$ cat src/rtl/store_buffer.sv
// -----------------------------------------------------------------------------
// store_buffer
//
// In-order store buffer between the execute stage and the data-memory write
// port. Stores enter speculatively at the tail. The ROB commits them in order
// by advancing the commit pointer. Committed stores drain from the head, one
// per cycle, onto a registered memory write port.
//
// Optional feature macro: STORE_BUFFER_FORWARD_EN
//   defined   -> combinational store-to-load forwarding against all valid
//                entries; the youngest match wins
//   undefined -> no comparators; fwd_hit_o / fwd_data_o are tied to 0
//
// Ports:
//   clk_i, rst_n_i     clock (rising edge) / asynchronous active-low reset
//   store_valid_i      enqueue request, with store_addr_i / store_data_i
//   store_ready_o      buffer can accept an enqueue (registered state only)
//   commit_i           ROB commits the oldest uncommitted store
//   flush_i            discard all uncommitted entries
//   mem_we_o           data-memory write strobe, with mem_addr_o / mem_data_o
//   empty_o            no valid entries
//   load_addr_i        forwarding lookup address
//   fwd_hit_o          forwarding hit
//   fwd_data_o         forwarded data
// -----------------------------------------------------------------------------
module store_buffer #(
  parameter int ENTRY_NUM = 8,
  parameter int PTR_LEN   = 3,
  parameter int ADDR_LEN  = 32,
  parameter int DATA_LEN  = 32
) (
  input  logic                clk_i,
  input  logic                rst_n_i,
  input  logic                store_valid_i,
  input  logic [ADDR_LEN-1:0] store_addr_i,
  input  logic [DATA_LEN-1:0] store_data_i,
  output logic                store_ready_o,
  input  logic                commit_i,
  input  logic                flush_i,
  output logic                mem_we_o,
  output logic [ADDR_LEN-1:0] mem_addr_o,
  output logic [DATA_LEN-1:0] mem_data_o,
  output logic                empty_o,
  input  logic [ADDR_LEN-1:0] load_addr_i,
  output logic                fwd_hit_o,
  output logic [DATA_LEN-1:0] fwd_data_o
);

  // Pointers carry an extra wrap bit, so full and empty can be told apart.
  logic [PTR_LEN:0]    r_head;
  logic [PTR_LEN:0]    r_cmt;
  logic [PTR_LEN:0]    r_tail;

  logic [ADDR_LEN-1:0] r_addrMem [ENTRY_NUM];
  logic [DATA_LEN-1:0] r_dataMem [ENTRY_NUM];

  logic                r_memWe;
  logic [ADDR_LEN-1:0] r_memAddr;
  logic [DATA_LEN-1:0] r_memData;

  logic [PTR_LEN:0]    w_count;
  logic [PTR_LEN:0]    w_cmtCnt;
  logic [PTR_LEN:0]    w_specCnt;
  logic                w_full;
  logic                w_enq;
  logic                w_commit;
  logic                w_drain;
  logic [PTR_LEN:0]    w_headNext;
  logic [PTR_LEN:0]    w_cmtNext;
  logic [PTR_LEN:0]    w_tailNext;
  logic                w_fwdHit;
  logic [DATA_LEN-1:0] w_fwdData;
  logic                w_unused;

  assign w_count   = r_tail - r_head;
  assign w_cmtCnt  = r_cmt - r_head;
  assign w_specCnt = r_tail - r_cmt;
  assign w_full    = (w_count == (PTR_LEN+1)'(ENTRY_NUM));

  // Ready depends only on registered occupancy. A drain in the same cycle
  // therefore does not open a slot until the next cycle.
  assign w_enq    = store_valid_i && !w_full && !flush_i;
  assign w_commit = commit_i && (w_specCnt != '0);
  assign w_drain  = (w_cmtCnt != '0);

  // A flush rewinds the tail to the commit pointer after any same-cycle
  // commit. Committed stores therefore survive, and the enqueue is dropped.
  always_comb begin
    w_headNext = r_head + (PTR_LEN+1)'(w_drain);
    w_cmtNext  = r_cmt + (PTR_LEN+1)'(w_commit);
    w_tailNext = r_tail + (PTR_LEN+1)'(w_enq);
    if (flush_i) begin
      w_tailNext = w_cmtNext;
    end
  end

  always_ff @(posedge clk_i or negedge rst_n_i) begin
    if (!rst_n_i) begin
      r_head <= '0;
      r_cmt  <= '0;
      r_tail <= '0;
    end else begin
      r_head <= w_headNext;
      r_cmt  <= w_cmtNext;
      r_tail <= w_tailNext;
    end
  end

  // Entry storage is not reset. Validity comes entirely from the pointers.
  always_ff @(posedge clk_i) begin
    if (w_enq) begin
      r_addrMem[r_tail[PTR_LEN-1:0]] <= store_addr_i;
      r_dataMem[r_tail[PTR_LEN-1:0]] <= store_data_i;
    end
  end

  // The write port is registered. The strobe drops on idle cycles, while
  // address and data keep their last value.
  always_ff @(posedge clk_i or negedge rst_n_i) begin
    if (!rst_n_i) begin
      r_memWe   <= 1'b0;
      r_memAddr <= '0;
      r_memData <= '0;
    end else begin
      r_memWe <= w_drain;
      if (w_drain) begin
        r_memAddr <= r_addrMem[r_head[PTR_LEN-1:0]];
        r_memData <= r_dataMem[r_head[PTR_LEN-1:0]];
      end
    end
  end

`ifdef STORE_BUFFER_FORWARD_EN
  logic [PTR_LEN:0] w_fwdPtr;

  // Walk the entries from oldest to youngest so that the youngest match
  // overwrites any older one. The head entry stays valid while it drains.
  // An enqueue this cycle is not yet inside the tail range.
  always_comb begin
    w_fwdHit  = 1'b0;
    w_fwdData = '0;
    w_fwdPtr  = r_head;
    for (int i = 0; i < ENTRY_NUM; i++) begin
      w_fwdPtr = r_head + (PTR_LEN+1)'(i);
      if (((PTR_LEN+1)'(i) < w_count) &&
          (r_addrMem[w_fwdPtr[PTR_LEN-1:0]][ADDR_LEN-1:2] == load_addr_i[ADDR_LEN-1:2])) begin
        w_fwdHit  = 1'b1;
        w_fwdData = r_dataMem[w_fwdPtr[PTR_LEN-1:0]];
      end
    end
  end

  // Matching is per word, so the byte-offset bits play no part.
  assign w_unused = ^load_addr_i[1:0];
`else
  assign w_fwdHit  = 1'b0;
  assign w_fwdData = '0;
  assign w_unused  = ^load_addr_i;
`endif

  assign store_ready_o = !w_full;
  assign empty_o       = (w_count == '0);
  assign mem_we_o      = r_memWe;
  assign mem_addr_o    = r_memAddr;
  assign mem_data_o    = r_memData;
  assign fwd_hit_o     = w_fwdHit;
  assign fwd_data_o    = w_fwdData;

endmodule

$ cat config.mk
export PLATFORM = asap7
export DESIGN_NAME = store_buffer
export DESIGN_NICKNAME = d
export VERILOG_FILES = /design/src/rtl/store_buffer.sv
export SDC_FILE = /design/constraint.sdc
export NUM_CORES = 1
export LEC_CHECK = 0
export ABC_AREA = 1
export BUFFER_PORTS_ARGS = -buffer_cell BUFx2_ASAP7_75t_R
export CAP_MARGIN = 20
export CORE_MARGIN = 1
export CORE_UTILIZATION = 66
export CORNER = BC
export CTS_CLUSTER_SIZE = 16
export DETAILED_ROUTE_END_ITERATION = 8
export MAX_ROUTING_LAYER = M5
export PLACE_DENSITY = 0.88
export SLEW_MARGIN = 20
export SYNTH_ARGS = -nofsm -noshare
export SYNTH_HDL_FRONTEND = slang
export SYNTH_SLANG_ARGS = --single-unit
$ cat constraint.sdc
# times in ps, capacitances in fF
create_clock -name clk_i -period 590 [get_ports clk_i]
set_input_delay 0 -clock clk_i [delete_from_list [all_inputs] [get_ports clk_i]]
set_output_delay 0 -clock clk_i [all_outputs]
set_load 2 [all_outputs]
Yosys cells after proc, flatten, opt, wreduce, memory -nomap -nowiden
Memories as Yosys holds them, arrays and structs flattened. A register that Yosys moved wholly into a read port is not among the register bits.
Cells that the tools add are included.
Word-level totals
  output and inout port bits: 100
  memories kept: 2
  input bits: 101
  logic and storage cells: 26
  bits in registers: 13
  bits in writable memories: 512
Operators by class
  equality and inequality tests: 1
  $add $sub $neg: 6
  reductions and logical operators: 10
  mux-type cells: 3
Memories
  r_addrMem: depth 8, width 32, read ports 1, clocked after Yosys merged registers in 1, write ports 1, RTL line 54  | logic [ADDR_LEN-1:0] r_addrMem [ENTRY_NUM];
  r_dataMem: depth 8, width 32, read ports 1, clocked after Yosys merged registers in 1, write ports 1, RTL line 55  | logic [DATA_LEN-1:0] r_dataMem [ENTRY_NUM];
Operators with widths (number)
  4-bit by 1-bit adder with 4-bit output: 3
  4-bit subtractor: 3
  4-bit nonzero test: 2
  4-bit equality test, second input constant: 1
  1-bit zero test: 4
  4-bit zero test: 1
  4-bit two-way mux: 1
  1-bit logical AND: 3
  1-bit two-way mux: 2

Logic depth before layout (Yosys ltp)
Gate-level depths: netlist of the first run.
  depth after elaboration: 7
  depth in mapped cells: 14
  depth with buffers taken out: 11

Worst setup path before layout of the first run
Ideal clock, no wire load.
  path kind: flip-flop to flip-flop
  from: reg r_head[2]
  to: mem r_addrMem[1][11]
  stages on the path, launching flop included: 13
  required time: 574.9 ps
  period minus slack after synthesis: 258.5 ps
  slack: 331.5 ps
  library setup time: 15.1 ps
  data arrival time: 243.4 ps
  buffers on the path: 2
  path through: DFFASRHQNx1 INVx2 NOR2x1 NOR2x1 AOI21x1 NAND2x1 AOI21x1 NOR3x1 NAND2x1 BUFx2 BUFx2 NAND2x1 OA21x2
Between the ends
  longest elaborated chain between the ends: 7
RTL lines
  from (decl): RTL line 50  | logic [PTR_LEN:0] r_head;
  from (signal assigned): RTL line 103  | r_head <= w_headNext;
  4-bit subtractor: RTL line 75  | assign w_count = r_tail - r_head;
  4-bit equality test: RTL line 78  | assign w_full = (w_count == (PTR_LEN+1)'(ENTRY_NUM));
  1-bit zero test: RTL line 82  | assign w_enq = store_valid_i && !w_full && !flush_i;
  1-bit logical AND (2 in series): RTL line 82
  1-bit two-way mux: RTL line 111  | if (w_enq) begin
  1-bit two-way mux (implied by the code): RTL line 112  | r_addrMem[r_tail[PTR_LEN-1:0]] <= store_addr_i;
  to (decl): RTL line 54
No other way between the ends.

Final worst setup path of the first run
  from: reg r_head[1]
  to: mem r_dataMem[6][16]
Between the ends
  longest elaborated chain between the ends: 7
RTL lines
  4-bit subtractor: RTL line 75
  4-bit equality test: RTL line 78
  1-bit zero test: RTL line 82
  1-bit logical AND (2 in series): RTL line 82
  1-bit two-way mux: RTL line 111
  1-bit two-way mux (implied by the code): RTL line 113  | r_dataMem[r_tail[PTR_LEN-1:0]] <= store_data_i;
  to (decl): RTL line 55
No other way between the ends.

==> results.md, run 1 <==
* Sum of negative setup slack at 0 ps
* N_diodes at 0
* Die Span Y at about 26 microns
* Post-route DRC at 0
* Crit path DAT at 520 ps
* Synth cell types at 32
* Yosys warns at 1
* Fmax at 2.18 GHz
* Unrepaired setup endpoints after global routing: no
* Number of port buffers at 135
* Share of layout cells above drive strength 1 at 43.4%
* Die width at 26.4 microns
* Fin crit share at 77.8%
* Outcome: finished, final reports clean
* Most numerous cell in the Yosys netlist: AO21x1
* Sequential fraction of the synthesis area at 45.3%
* Cell Area, Placed at 393 sq um
* CTS tree: done
* Static Leak at 261 nW
* Worst-path clk slew at 11 ps
* DP Wirelength at 4.32 mm
* Dominant cells by area after synthesis: DFFHQNx1 38%, OA21x2 13%, AO21x1 11%
* Commonest cells in the netlist: 515 x AO21x1, 512 x DFFHQNx1, 512 x OA21x2
* Aggregate global routing overflow at 0
* ANT nets after route at 0
* Area Overhead vs Synth at 11.1%
* Syn Inst Count at 2759
* Max Fanout on Critical Path at 71
* Slew HR at between 10% and 20%
* Die ar. at 699 sq um
* Kind of critical path: register to register
* Multi-input logic area at 187 sq um
* Worst-case clock buffer depth at 3
* # setup viols final at 0
* Via count at 27.3k
* Final GP Congestion at 0.619
* Fin nets at 3316
* Vias/cell at roughly 8.0
* GRT Resource Usage Total at 17.9%
* Post-CTS Setup Bufs at 0
* Clock Sinks at 589
* Final Hold Vio Count at 0
* Slowest CP cell: INVx3
* Clock Latency Late Sink at 74 ps
* Final instance area at 438 sq um
* Overall power at between 0.008 and 0.009 W
* Cts bufs inserted at 42
* Routed WL per cell at 2.37 microns
* Largest net degree at the start of global routing at 156
* Clk root buf: BUFx8
* Std-Cell Rows at 90
* Mapped Avg Cell Area at 0.143 sq um
* Vias in the first global route at 25.8k
* Synthesized area at 394 sq um
* FF-to-FF path depth at 13
* Fillers at around 2.6k
* Endpoint type of the worst setup path: register
* Least-Margin Pin Slew at 265 ps
* FF/Latch Area at between 150 and 200 sq um
* Area leader, netlist: DFFHQNx1
* CP max stage delay at 58 ps
* CTS resizes at 0
* Clock skew at 6.49 ps
* Final Max Tran Viols at 0
* Req. time, crit path at around 650 ps
* First-pass GRT wire length at 12.8 mm
* Yosys top cell area share at 37.9%
* Synth Flop Type: DFFHQNx1
* Synthesized flop and latch total at slightly below 600
* I/O pin count at between 200 and 250
* Routed wire length at 8.13 mm
* Min Clock Period, post-route at between 400 and 500 ps
* Fraction of registers with async set/reset at between 10% and 20%
* Initial Util at 66.5%
* Drt first pass iters at 4
* Core area at 593 sq um
* Max cap viols at 0
* Startpoint Class: register
* 1st-iter DRT viols at 589
* Max VDD drop at 0.0106 V
* Worst min path class: input pin to async pin
* Pwr dens at ~20000 mW/mm^2
* H-Tree Depth at 2
* Worst-path cell chain: INVx3 -> NAND2x1 -> NAND2x1 -> NAND2x1 -> AOI21x1 -> OAI21x1 -> NAND2x2 -> NOR2x2 -> NAND2x2 -> BUFx6f -> NAND2x2 -> OA21x2 -> BUFx2
## power by group
group,internal [W],total [W],switching (W),leakage (nW)
clock network,0.000721,0.00127,0.000547,15.1
logic,0.00231,0.00417,0.00186,164
registers,0.00283,0.00347,0.000635,81.6
## metal layers
metal  global-route usage [%]  vias up  routed length, microns
M6                          -        0                       0
M4                       2.08      213                     987
M1                          -    10200                       -
M3                       30.0     1948                    4210
M5                       2.35        0                     186
M2                       32.0    14900                    2740
M7                          -        -                       0
## cells in the final DEF (no fill, tap or decap), types with 4 or more instances in the layout
cell,instances
BUFx2,564
AO21x1,515
OA21x2,512
DFFHQNx1,512
NAND2x1,327
NAND2x2,209
DFFASRHQNx1,77
TIEHIx1,77
INVx1,73
AND3x1,65
AO32x1,64
OAI22x1,64
BUFx16f,40
TIELOx1,33
BUFx3,18
BUFx6f,16
XOR2x2,13
NOR2x1,12
AND2x2,7
OAI21x1,6
NOR2x2,6
AOI21x1,6
XNOR2x2,5
BUFx8,5
INVx2,4
## flip-flops by register name, summed over array words and instances (netlist names)
signal,cells
r_addrMem,256
r_dataMem,256
r_head,4
mem_data_o,32
r_tail,4
mem_addr_o,32
r_cmt,4
mem_we_o,1
## worst paths after layout
check	slack, ps	from	endpoint
max	131	r_head[1]	r_dataMem[6][16]
min	4	rst_n_i	mem_data_o[19]
max reg2reg	131	r_head[1]	r_dataMem[6][16]
min reg2reg	39	mem_addr_o[14]	mem_addr_o[14]
max in group asynchronous	539	rst_n_i	mem_addr_o[25]
min in group clk_i	8	store_data_i[2]	r_dataMem[3][2]
## cell type report
type	count	share of cell area [%]
flip-flops and latches	589	40.8
multi-input cells	1817	42.6
well taps	180	1.20
clock buffers	71	3.60
tie cells	110	1.10
repair buffers	573	9.87
inverters	82	0.886
## kinds of logic (layout without fill, tap and decap cells)
group / count (synthesis) / count (layout) / share of synthesized area, %
AO/OA/AOI/OAI: 1167 / 1167 / 29.3
AND/OR/NAND/NOR: 632 / 632 / 17.2
flip-flops: 589 / 589 / 45.3
buffers and inverters: 351 / 726 / 7.45
XOR/XNOR: 18 / 18 / 0.732
other: 2 / 110 / 0.0222
## metrics by stage
stage	hold slack [ps]	util, %	cells	worst slack (ps)
after CTS	4.48	73.8	3422	161
after floorplan	-16.9	-	2867	332
after global routing	4.91	73.8	3422	135
final	3.62	73.8	3422	131
after detailed placement	18.5	66.2	2947	171
after global placement	18.0	66.2	2947	173
## critical path: cells and delay by family, from the launching register on
| kind | cells | cell delay [ps] |
|---|---|---|
| flip-flops | 1 | 50 |
| AND/OR/NAND/NOR | 7 | 149 |
| buffers and inverters | 3 | 105 |
| AO/OA/AOI/OAI | 3 | 48 |
## repair_timing
item / 4_1_cts / 5_1_grt
setup endpoints to repair: 0 / 0
hold buffers: 404 / 0
hold endpoints to repair: 549 / 0
Note: power is estimated with default switching activity, not from simulation.
==> run 2: changes to the inputs <==
Settings changed: ABC_AREA 1 to 0, CORE_UTILIZATION 66 to 55, PLACE_DENSITY 0.88 to 0.78.
Clock period 590 ps to 397 ps, I/O delays scaled along.
==> run 2 against run 1 <==
Net effect: clock power up 49%; worst setup slack worse by 72 ps; highest routed layer unchanged; critical endpoint is now r_dataMem[7][3]; core utilization down 11 points; non-clock buffer count rose by 10; critical path depth decreased by 6; die area grew 18%; critical path type unchanged.
==> results.md, run 2 <==
* Outcome: finished, final reports clean
* Commonest cells in the netlist: 577 x NAND2x1, 512 x DFFHQNx1, 332 x INVx1
* Routed wire length at 7.92 mm (-2.6%)
* Least-Margin Pin Slew at 244 ps (-20.8 ps)
* Clock Sinks at 589 (unchanged)
* ANT nets after route at 0 (unchanged)
* Std-Cell Rows at 98 (+8.9%)
* DP Wirelength at 4.36 mm (+1.1%)
* Share of layout cells above drive strength 1 at 35.9% (-7.5 points)
* Drt first pass iters at 4 (unchanged)
* Vias/cell at 7.20 (-9.6%)
* Cts bufs inserted at 42 (unchanged)
* Fillers at 3495 (+35%)
* Overall power at 0.0134 W (+50%)
* FF/Latch Area at 178 sq um (unchanged)
* Post-CTS Setup Bufs at 0 (unchanged)
* Multi-input logic area at 177 sq um (-5.3%)
* Hold_ws at 1.20 ps (-2.42 ps)
* Startpoint Class: register
* Final Max Tran Viols at 0 (unchanged)
* Die Span Y at 28.7 microns (+8.4%)
* Static Leak at 266 nW (+1.7%)
* Fin crit share at 85.1% (+7.3 points)
* Worst-path clk slew at 12 ps (about the same)
* Highest-count cells in the layout ignoring fill and taps: 577 x NAND2x1, 567 x BUFx2, 512 x DFFHQNx1, 329 x INVx1, 322 x OA21x2
* # setup viols final at 0 (unchanged)
* Final GP Congestion at 0.610 (-1.5%)
* CTS tree: done
* Cell Area, Placed at 397 sq um (+0.97%)
* Max VDD drop at 0.0111 V (+4.9%)
* Synth Flop Type: DFFHQNx1
* Synth cell types at 29 (-9.4%)
* First-pass GRT wire length at 12.6 mm (-1.8%)
* Core area at 704 sq um (+19%)
* Slew HR at 23.7% (+6.5 points)
* H-Tree Depth at 2 (unchanged)
* Die width at 28.7 microns (+8.4%)
* Final instance area at 442 sq um (+1.0%)
* Area leader, netlist: DFFHQNx1
* Synthesized flop and latch total at 589 (unchanged)
* 1st-iter DRT viols at 540 (-8.3%)
* Yosys top cell area share at 38.2% (+0.32 points)
* Fraction of registers with async set/reset at 13.1% (unchanged)
* Final core occ at 62.8% (-11 points)
* CTS resizes at 0 (unchanged)
* Pwr dens at 30200 mW/mm^2 (+49%)
* Unrepaired setup endpoints after global routing: no
* Hold Buf Count CTS at 403 (-0.25%)
* Fin nets at 3612 (+8.9%)
* Synthesized area at 391 sq um (-0.83%)
* Post-route DRC at 0 (unchanged)
* Die ar. at 821 sq um (+18%)
* Clock Latency Late Sink at 74 ps (about the same)
* Yosys warns at 1 (unchanged)
* Largest net degree at the start of global routing at 129 (-17%)
* Worst-case clock buffer depth at 3 (unchanged)
* Clk root buf: BUFx8
* Max Fanout on Critical Path at 51 (-28%)
* Aggregate global routing overflow at 0 (unchanged)
* I/O pin count at 201 (unchanged)
* Initial Util at 55.5% (-11 points)
* Via count at 27.3k (+0.066%)
* N_diodes at 0 (unchanged)
* Endpoint type of the worst setup path: register
* Vias in the first global route at 25.5k (-1.1%)
* Number of port buffers at 135 (unchanged)
* Sequential fraction of the synthesis area at 45.7% (+0.38 points)
* Mapped Avg Cell Area at 0.129 sq um (-10%)
* Kind of critical path: register to register
* Syn Inst Count at 3039 (+10%)
* Worst min path class: input pin to async pin
* Req. time, crit path at 458 ps (-193 ps)
* Clock skew at 8.63 ps (+2.14 ps)
* Min Clock Period, post-route at 338 ps (-121 ps)
* GRT Resource Usage Total at 14.9% (-3.0 points)
* Final Hold Vio Count at 0 (unchanged)
* Routed WL per cell at 2.09 microns (-12%)
* Dominant cells by area after synthesis: DFFHQNx1 38%, NAND2x1 13%, OA21x2 8.4%
* Sum of negative setup slack at 0 ps (unchanged)
* Crit path DAT at 399 ps (-121 ps)
* Max cap viols at 0 (unchanged)
* Fmax at 2.96 GHz (+36%)
* Most numerous cell in the Yosys netlist: NAND2x1
* Area Overhead vs Synth at 13.2%
* Commonest non-fill, non-tap cell in the layout: NAND2x1
==> run 2: critical path, stage by stage, from the launching register on <==
cell	delay, ps
DFFASRHQNx1	74
XNOR2x1	28
AND4x1	36
OR3x4	80
BUFx3	43
NAND2x1	13
OA21x2	16
BUFx2	12
==> run 2: layout make-up <==
cell class              count  area share [%]
flip-flops and latches    589            40.3
multi-input cells        1852            39.9
repair buffers            583            10.1
clock buffers              75            3.60
inverters                 333            3.31
well taps                 246            1.62
tie cells                 110            1.09
==> run 2: power breakdown <==
group / internal [W] / switching (W) / total, W
Clock: 0.00107 / 0.000811 / 0.00189
Combinational: 0.00359 / 0.00260 / 0.00619
Sequential: 0.00440 / 0.000884 / 0.00528
Total: 0.00906 / 0.00430 / 0.0134
==> run 2: cells by family (layout without fill, tap and decap cells) <==
family,Yosys count,after routing,share of synthesized area [%]
AOI/OAI and AO/OA,843,843,22.0
xor gates and xnor gates,19,19,0.787
buffers and inverters,596,991,9.26
DFF,589,589,45.7
other,2,110,0.0224
and+or+nand+nor,990,990,22.2
==> run 2: final timing paths <==
check	start	end	slack [ps]	depth (start not counted)
setup reg to reg	r_tail[1]	r_dataMem[7][3]	59	7
setup / recovery	r_tail[1]	r_dataMem[7][3]	59	7
max in group asynchronous	rst_n_i	mem_data_o[1]	341	5
hold / removal	rst_n_i	mem_data_o[4]	1	6
hold reg to reg	r_addrMem[7][21]	r_addrMem[7][21]	45	2
min in group clk_i	flush_i	r_tail[3]	7	6
==> run 2: routing by layer <==
metal / global-route usage (%) / up-vias / wire length [microns]
M1: - / 10700 / -
M2: 26.9 / 14900 / 2950
M3: 24.5 / 1473 / 3990
M4: 2.11 / 180 / 798
M5: 1.85 / 0 / 173
M6: - / 0 / 0
M7: - / - / 0
==> run 2: stage by stage <==
step,instances,setup WS [ps]
floorplan,3147,166
global placement,3308,83.5
detailed placement,3308,81.0
CTS,3786,71.5
global route,3788,56.1
finish,3788,59.2
==> run 3: changes to the inputs <==
==> constraint.sdc (replaced) <==
# times in ps, capacitances in fF
create_clock -name clk_i -period 397 [get_ports clk_i]
set_input_delay 59.55 -clock clk_i [delete_from_list [all_inputs] [get_ports clk_i]]
set_output_delay 59.55 -clock clk_i [all_outputs]
set_load 2 [all_outputs]
==> run 3 against run 2 <==
Net effect: worst hold slack improved by 2.6 ps; critical endpoint is now mem_data_o[21]; global-route usage decreased by 0.65 points; register-to-register slack got worse by 21 ps; largest cell class unchanged; non-clock buffer count decreased by 405.
==> results.md, run 3 (synthesis gave the netlist of run 2 again) <==
* I/O pin count at 201 (unchanged)
* CP max stage delay at 65 ps (-15 ps)
* Via count at 25.5k (-6.6%)
* Max cap viols at 0 (unchanged)
* M2 Use GR at 25.7% (-1.2 points)
* Startpoint Class: register
* M3 wire len at 3.76 mm (-5.9%)
* Final Max Tran Viols at 0 (unchanged)
* Die Span Y at 28.7 microns (unchanged)
* 1st-iter DRT viols at 570 (+5.6%)
* Unrepaired setup endpoints after global routing: no
* Min Clock Period, post-route at 358 ps (+20.7 ps)
* Pwr dens at 31800 mW/mm^2 (+5.2%)
* Vias/cell at 7.53 (+4.6%)
* Share of layout cells above drive strength 1 at 27.5% (-8.3 points)
* Critical Path Source: r_head[0]
* Clock Sinks at 589 (unchanged)
* Crit path DAT at 414 ps (+15 ps)
* M3 Usage GRT at 22.8% (-1.6 points)
* Worst-path clk slew at 11 ps (about the same)
* CTS resizes at 0 (unchanged)
* N_diodes at 0 (unchanged)
* Endpoint type of the worst setup path: register
* Worst min path class: input pin to async pin
* Fin nets at 3207 (-11%)
* Fillers at 3514 (+0.54%)
* ANT nets after route at 0 (unchanged)
* Final core occ at 58.7% (-4.1 points)
* Bufs and invs on worst path at 2 (unchanged)
* Largest net degree at the start of global routing at 270 (+110%)
* Most crowded layer after global routing: M2
* Final GP Congestion at 0.589 (-3.4%)
* Core area at 704 sq um (unchanged)
* First-pass GRT wire length at 11.9 mm (-5.2%)
* Kind of cell adding the most delay to the critical path: simple AND/OR/NAND/NOR gates
* Worst-case clock buffer depth at 3 (unchanged)
* Highest-count cells in the layout ignoring fill and taps: 577 x NAND2x1, 512 x DFFHQNx1, 329 x INVx1, 322 x OA21x2, 260 x AO21x1
* Std-Cell Rows at 98 (unchanged)
* Routed wire length at 7.60 mm (-4.0%)
* Commonest non-fill, non-tap cell in the layout: NAND2x1
* Number of port buffers at 135 (unchanged)
* Die ar. at 821 sq um (unchanged)
* H-Tree Depth at 2 (unchanged)
* M4 Routed Length at 778 microns (-2.5%)
* R2R Path Start: r_head[0]
* # setup viols final at 0 (unchanged)
* Hold Buf Count CTS at 0 (-100%)
* Post-route DRC at 0 (unchanged)
* Initial Util at 55.5% (unchanged)
* Clock skew at 7.86 ps (-0.763 ps)
* Routed WL per cell at 2.25 microns (+7.6%)
* Drt first pass iters at 4 (unchanged)
* Clk root buf: BUFx8
* Kind of critical path: register to register
* Vias in the first global route at 23.5k (-7.9%)
* Slew HR at 3.52% (-20 points)
* Die width at 28.7 microns (unchanged)
* Cts bufs inserted at 42 (unchanged)
* Slowest CP cell: DFFASRHQNx1
* Post-CTS Setup Bufs at 0 (unchanged)
* Least-Margin Pin Slew at 309 ps (+64.7 ps)
* Most used cell, CP: BUFx24
* Final Hold Vio Count at 0 (unchanged)
* CTS tree: done
* Worst-path cell chain: BUFx24 -> BUFx24 -> NAND2x1 -> OA211x2 -> OR3x1 -> AND3x1 -> AO21x1
* Outcome: finished, final reports clean
* Static Leak at 248 nW (-6.5%)
* Aggregate global routing overflow at 0 (unchanged)
* Max Fanout on Critical Path at 153 (+200%)
* Fmax at 2.79 GHz (-5.8%)
* Sum of negative setup slack at 0 ps (unchanged)
* DP Wirelength at 4.33 mm (-0.72%)
* Max VDD drop at 0.0103 V (-7.2%)
* Area Overhead vs Synth at 5.72%
* Fin crit share at 90.3% (+5.2 points)
* M4 Use GR at 2.62% (+0.51 points)
* GRT Resource Usage Total at 14.2% (-0.65 points)
* Clock Latency Late Sink at 74 ps (about the same)
* Wl on M2 at 2.87 mm (-2.7%)
* Req. time, crit path at 453 ps (-5 ps)
run 3: cell types whose count changed in the layout (fill, tap and decap cells not counted), sizes merged:
cell  before  now
BUF      658  251
run 3: path summary, 6_finish.rpt:
kind / slack (ps) / cells after the start / endpoint
min: 4 / 2 / mem_addr_o[5]
min in group clk_i: 8 / 2 / r_dataMem[5][18]
max in group asynchronous: 338 / 2 / mem_addr_o[30]
min reg2reg: 45 / 2 / r_addrMem[3][4]
max: 39 / 7 / mem_data_o[21]
max reg2reg: 39 / 7 / mem_data_o[21]
run 3: area by class of cell:
cell class	instances	area (sq um)	share of cell area (%)
sequential	589	178	43.2
multi-input combinational	1852	177	42.7
clock buffer	73	15.8	3.83
timing repair buffer	178	15.8	3.82
inverter	333	14.7	3.55
tap	246	7.17	1.74
tie	110	4.81	1.16
run 3: power by group:
part	leakage, nW	internal [W]	switching, W
Clock	15.1	0.00107	0.000810
Sequential	83.9	0.00440	0.000876
Combinational	149	0.00342	0.00256
run 3: per-layer routing:
metal | part of all wire (%) | up-vias
M6 | 0 | 0
M7 | 0 | -
M4 | 10 | 165
M3 | 49 | 1320
M1 | - | 9897
M2 | 38 | 14100
M5 | 2.5 | 0
run 3: metrics by stage:
step	cells	setup WS (ps)	total power, W	area (sq um)	hold WS [ps]
after floorplan	3147	166	0.0106	396	42.6
after global placement	3306	83.1	0.0111	397	44.9
after detailed placement	3306	79.0	0.0112	397	44.7
after CTS	3379	70.2	0.0131	413	0.499
after global routing	3381	56.2	0.0135	413	2.82
final	3381	38.6	0.0131	413	3.76
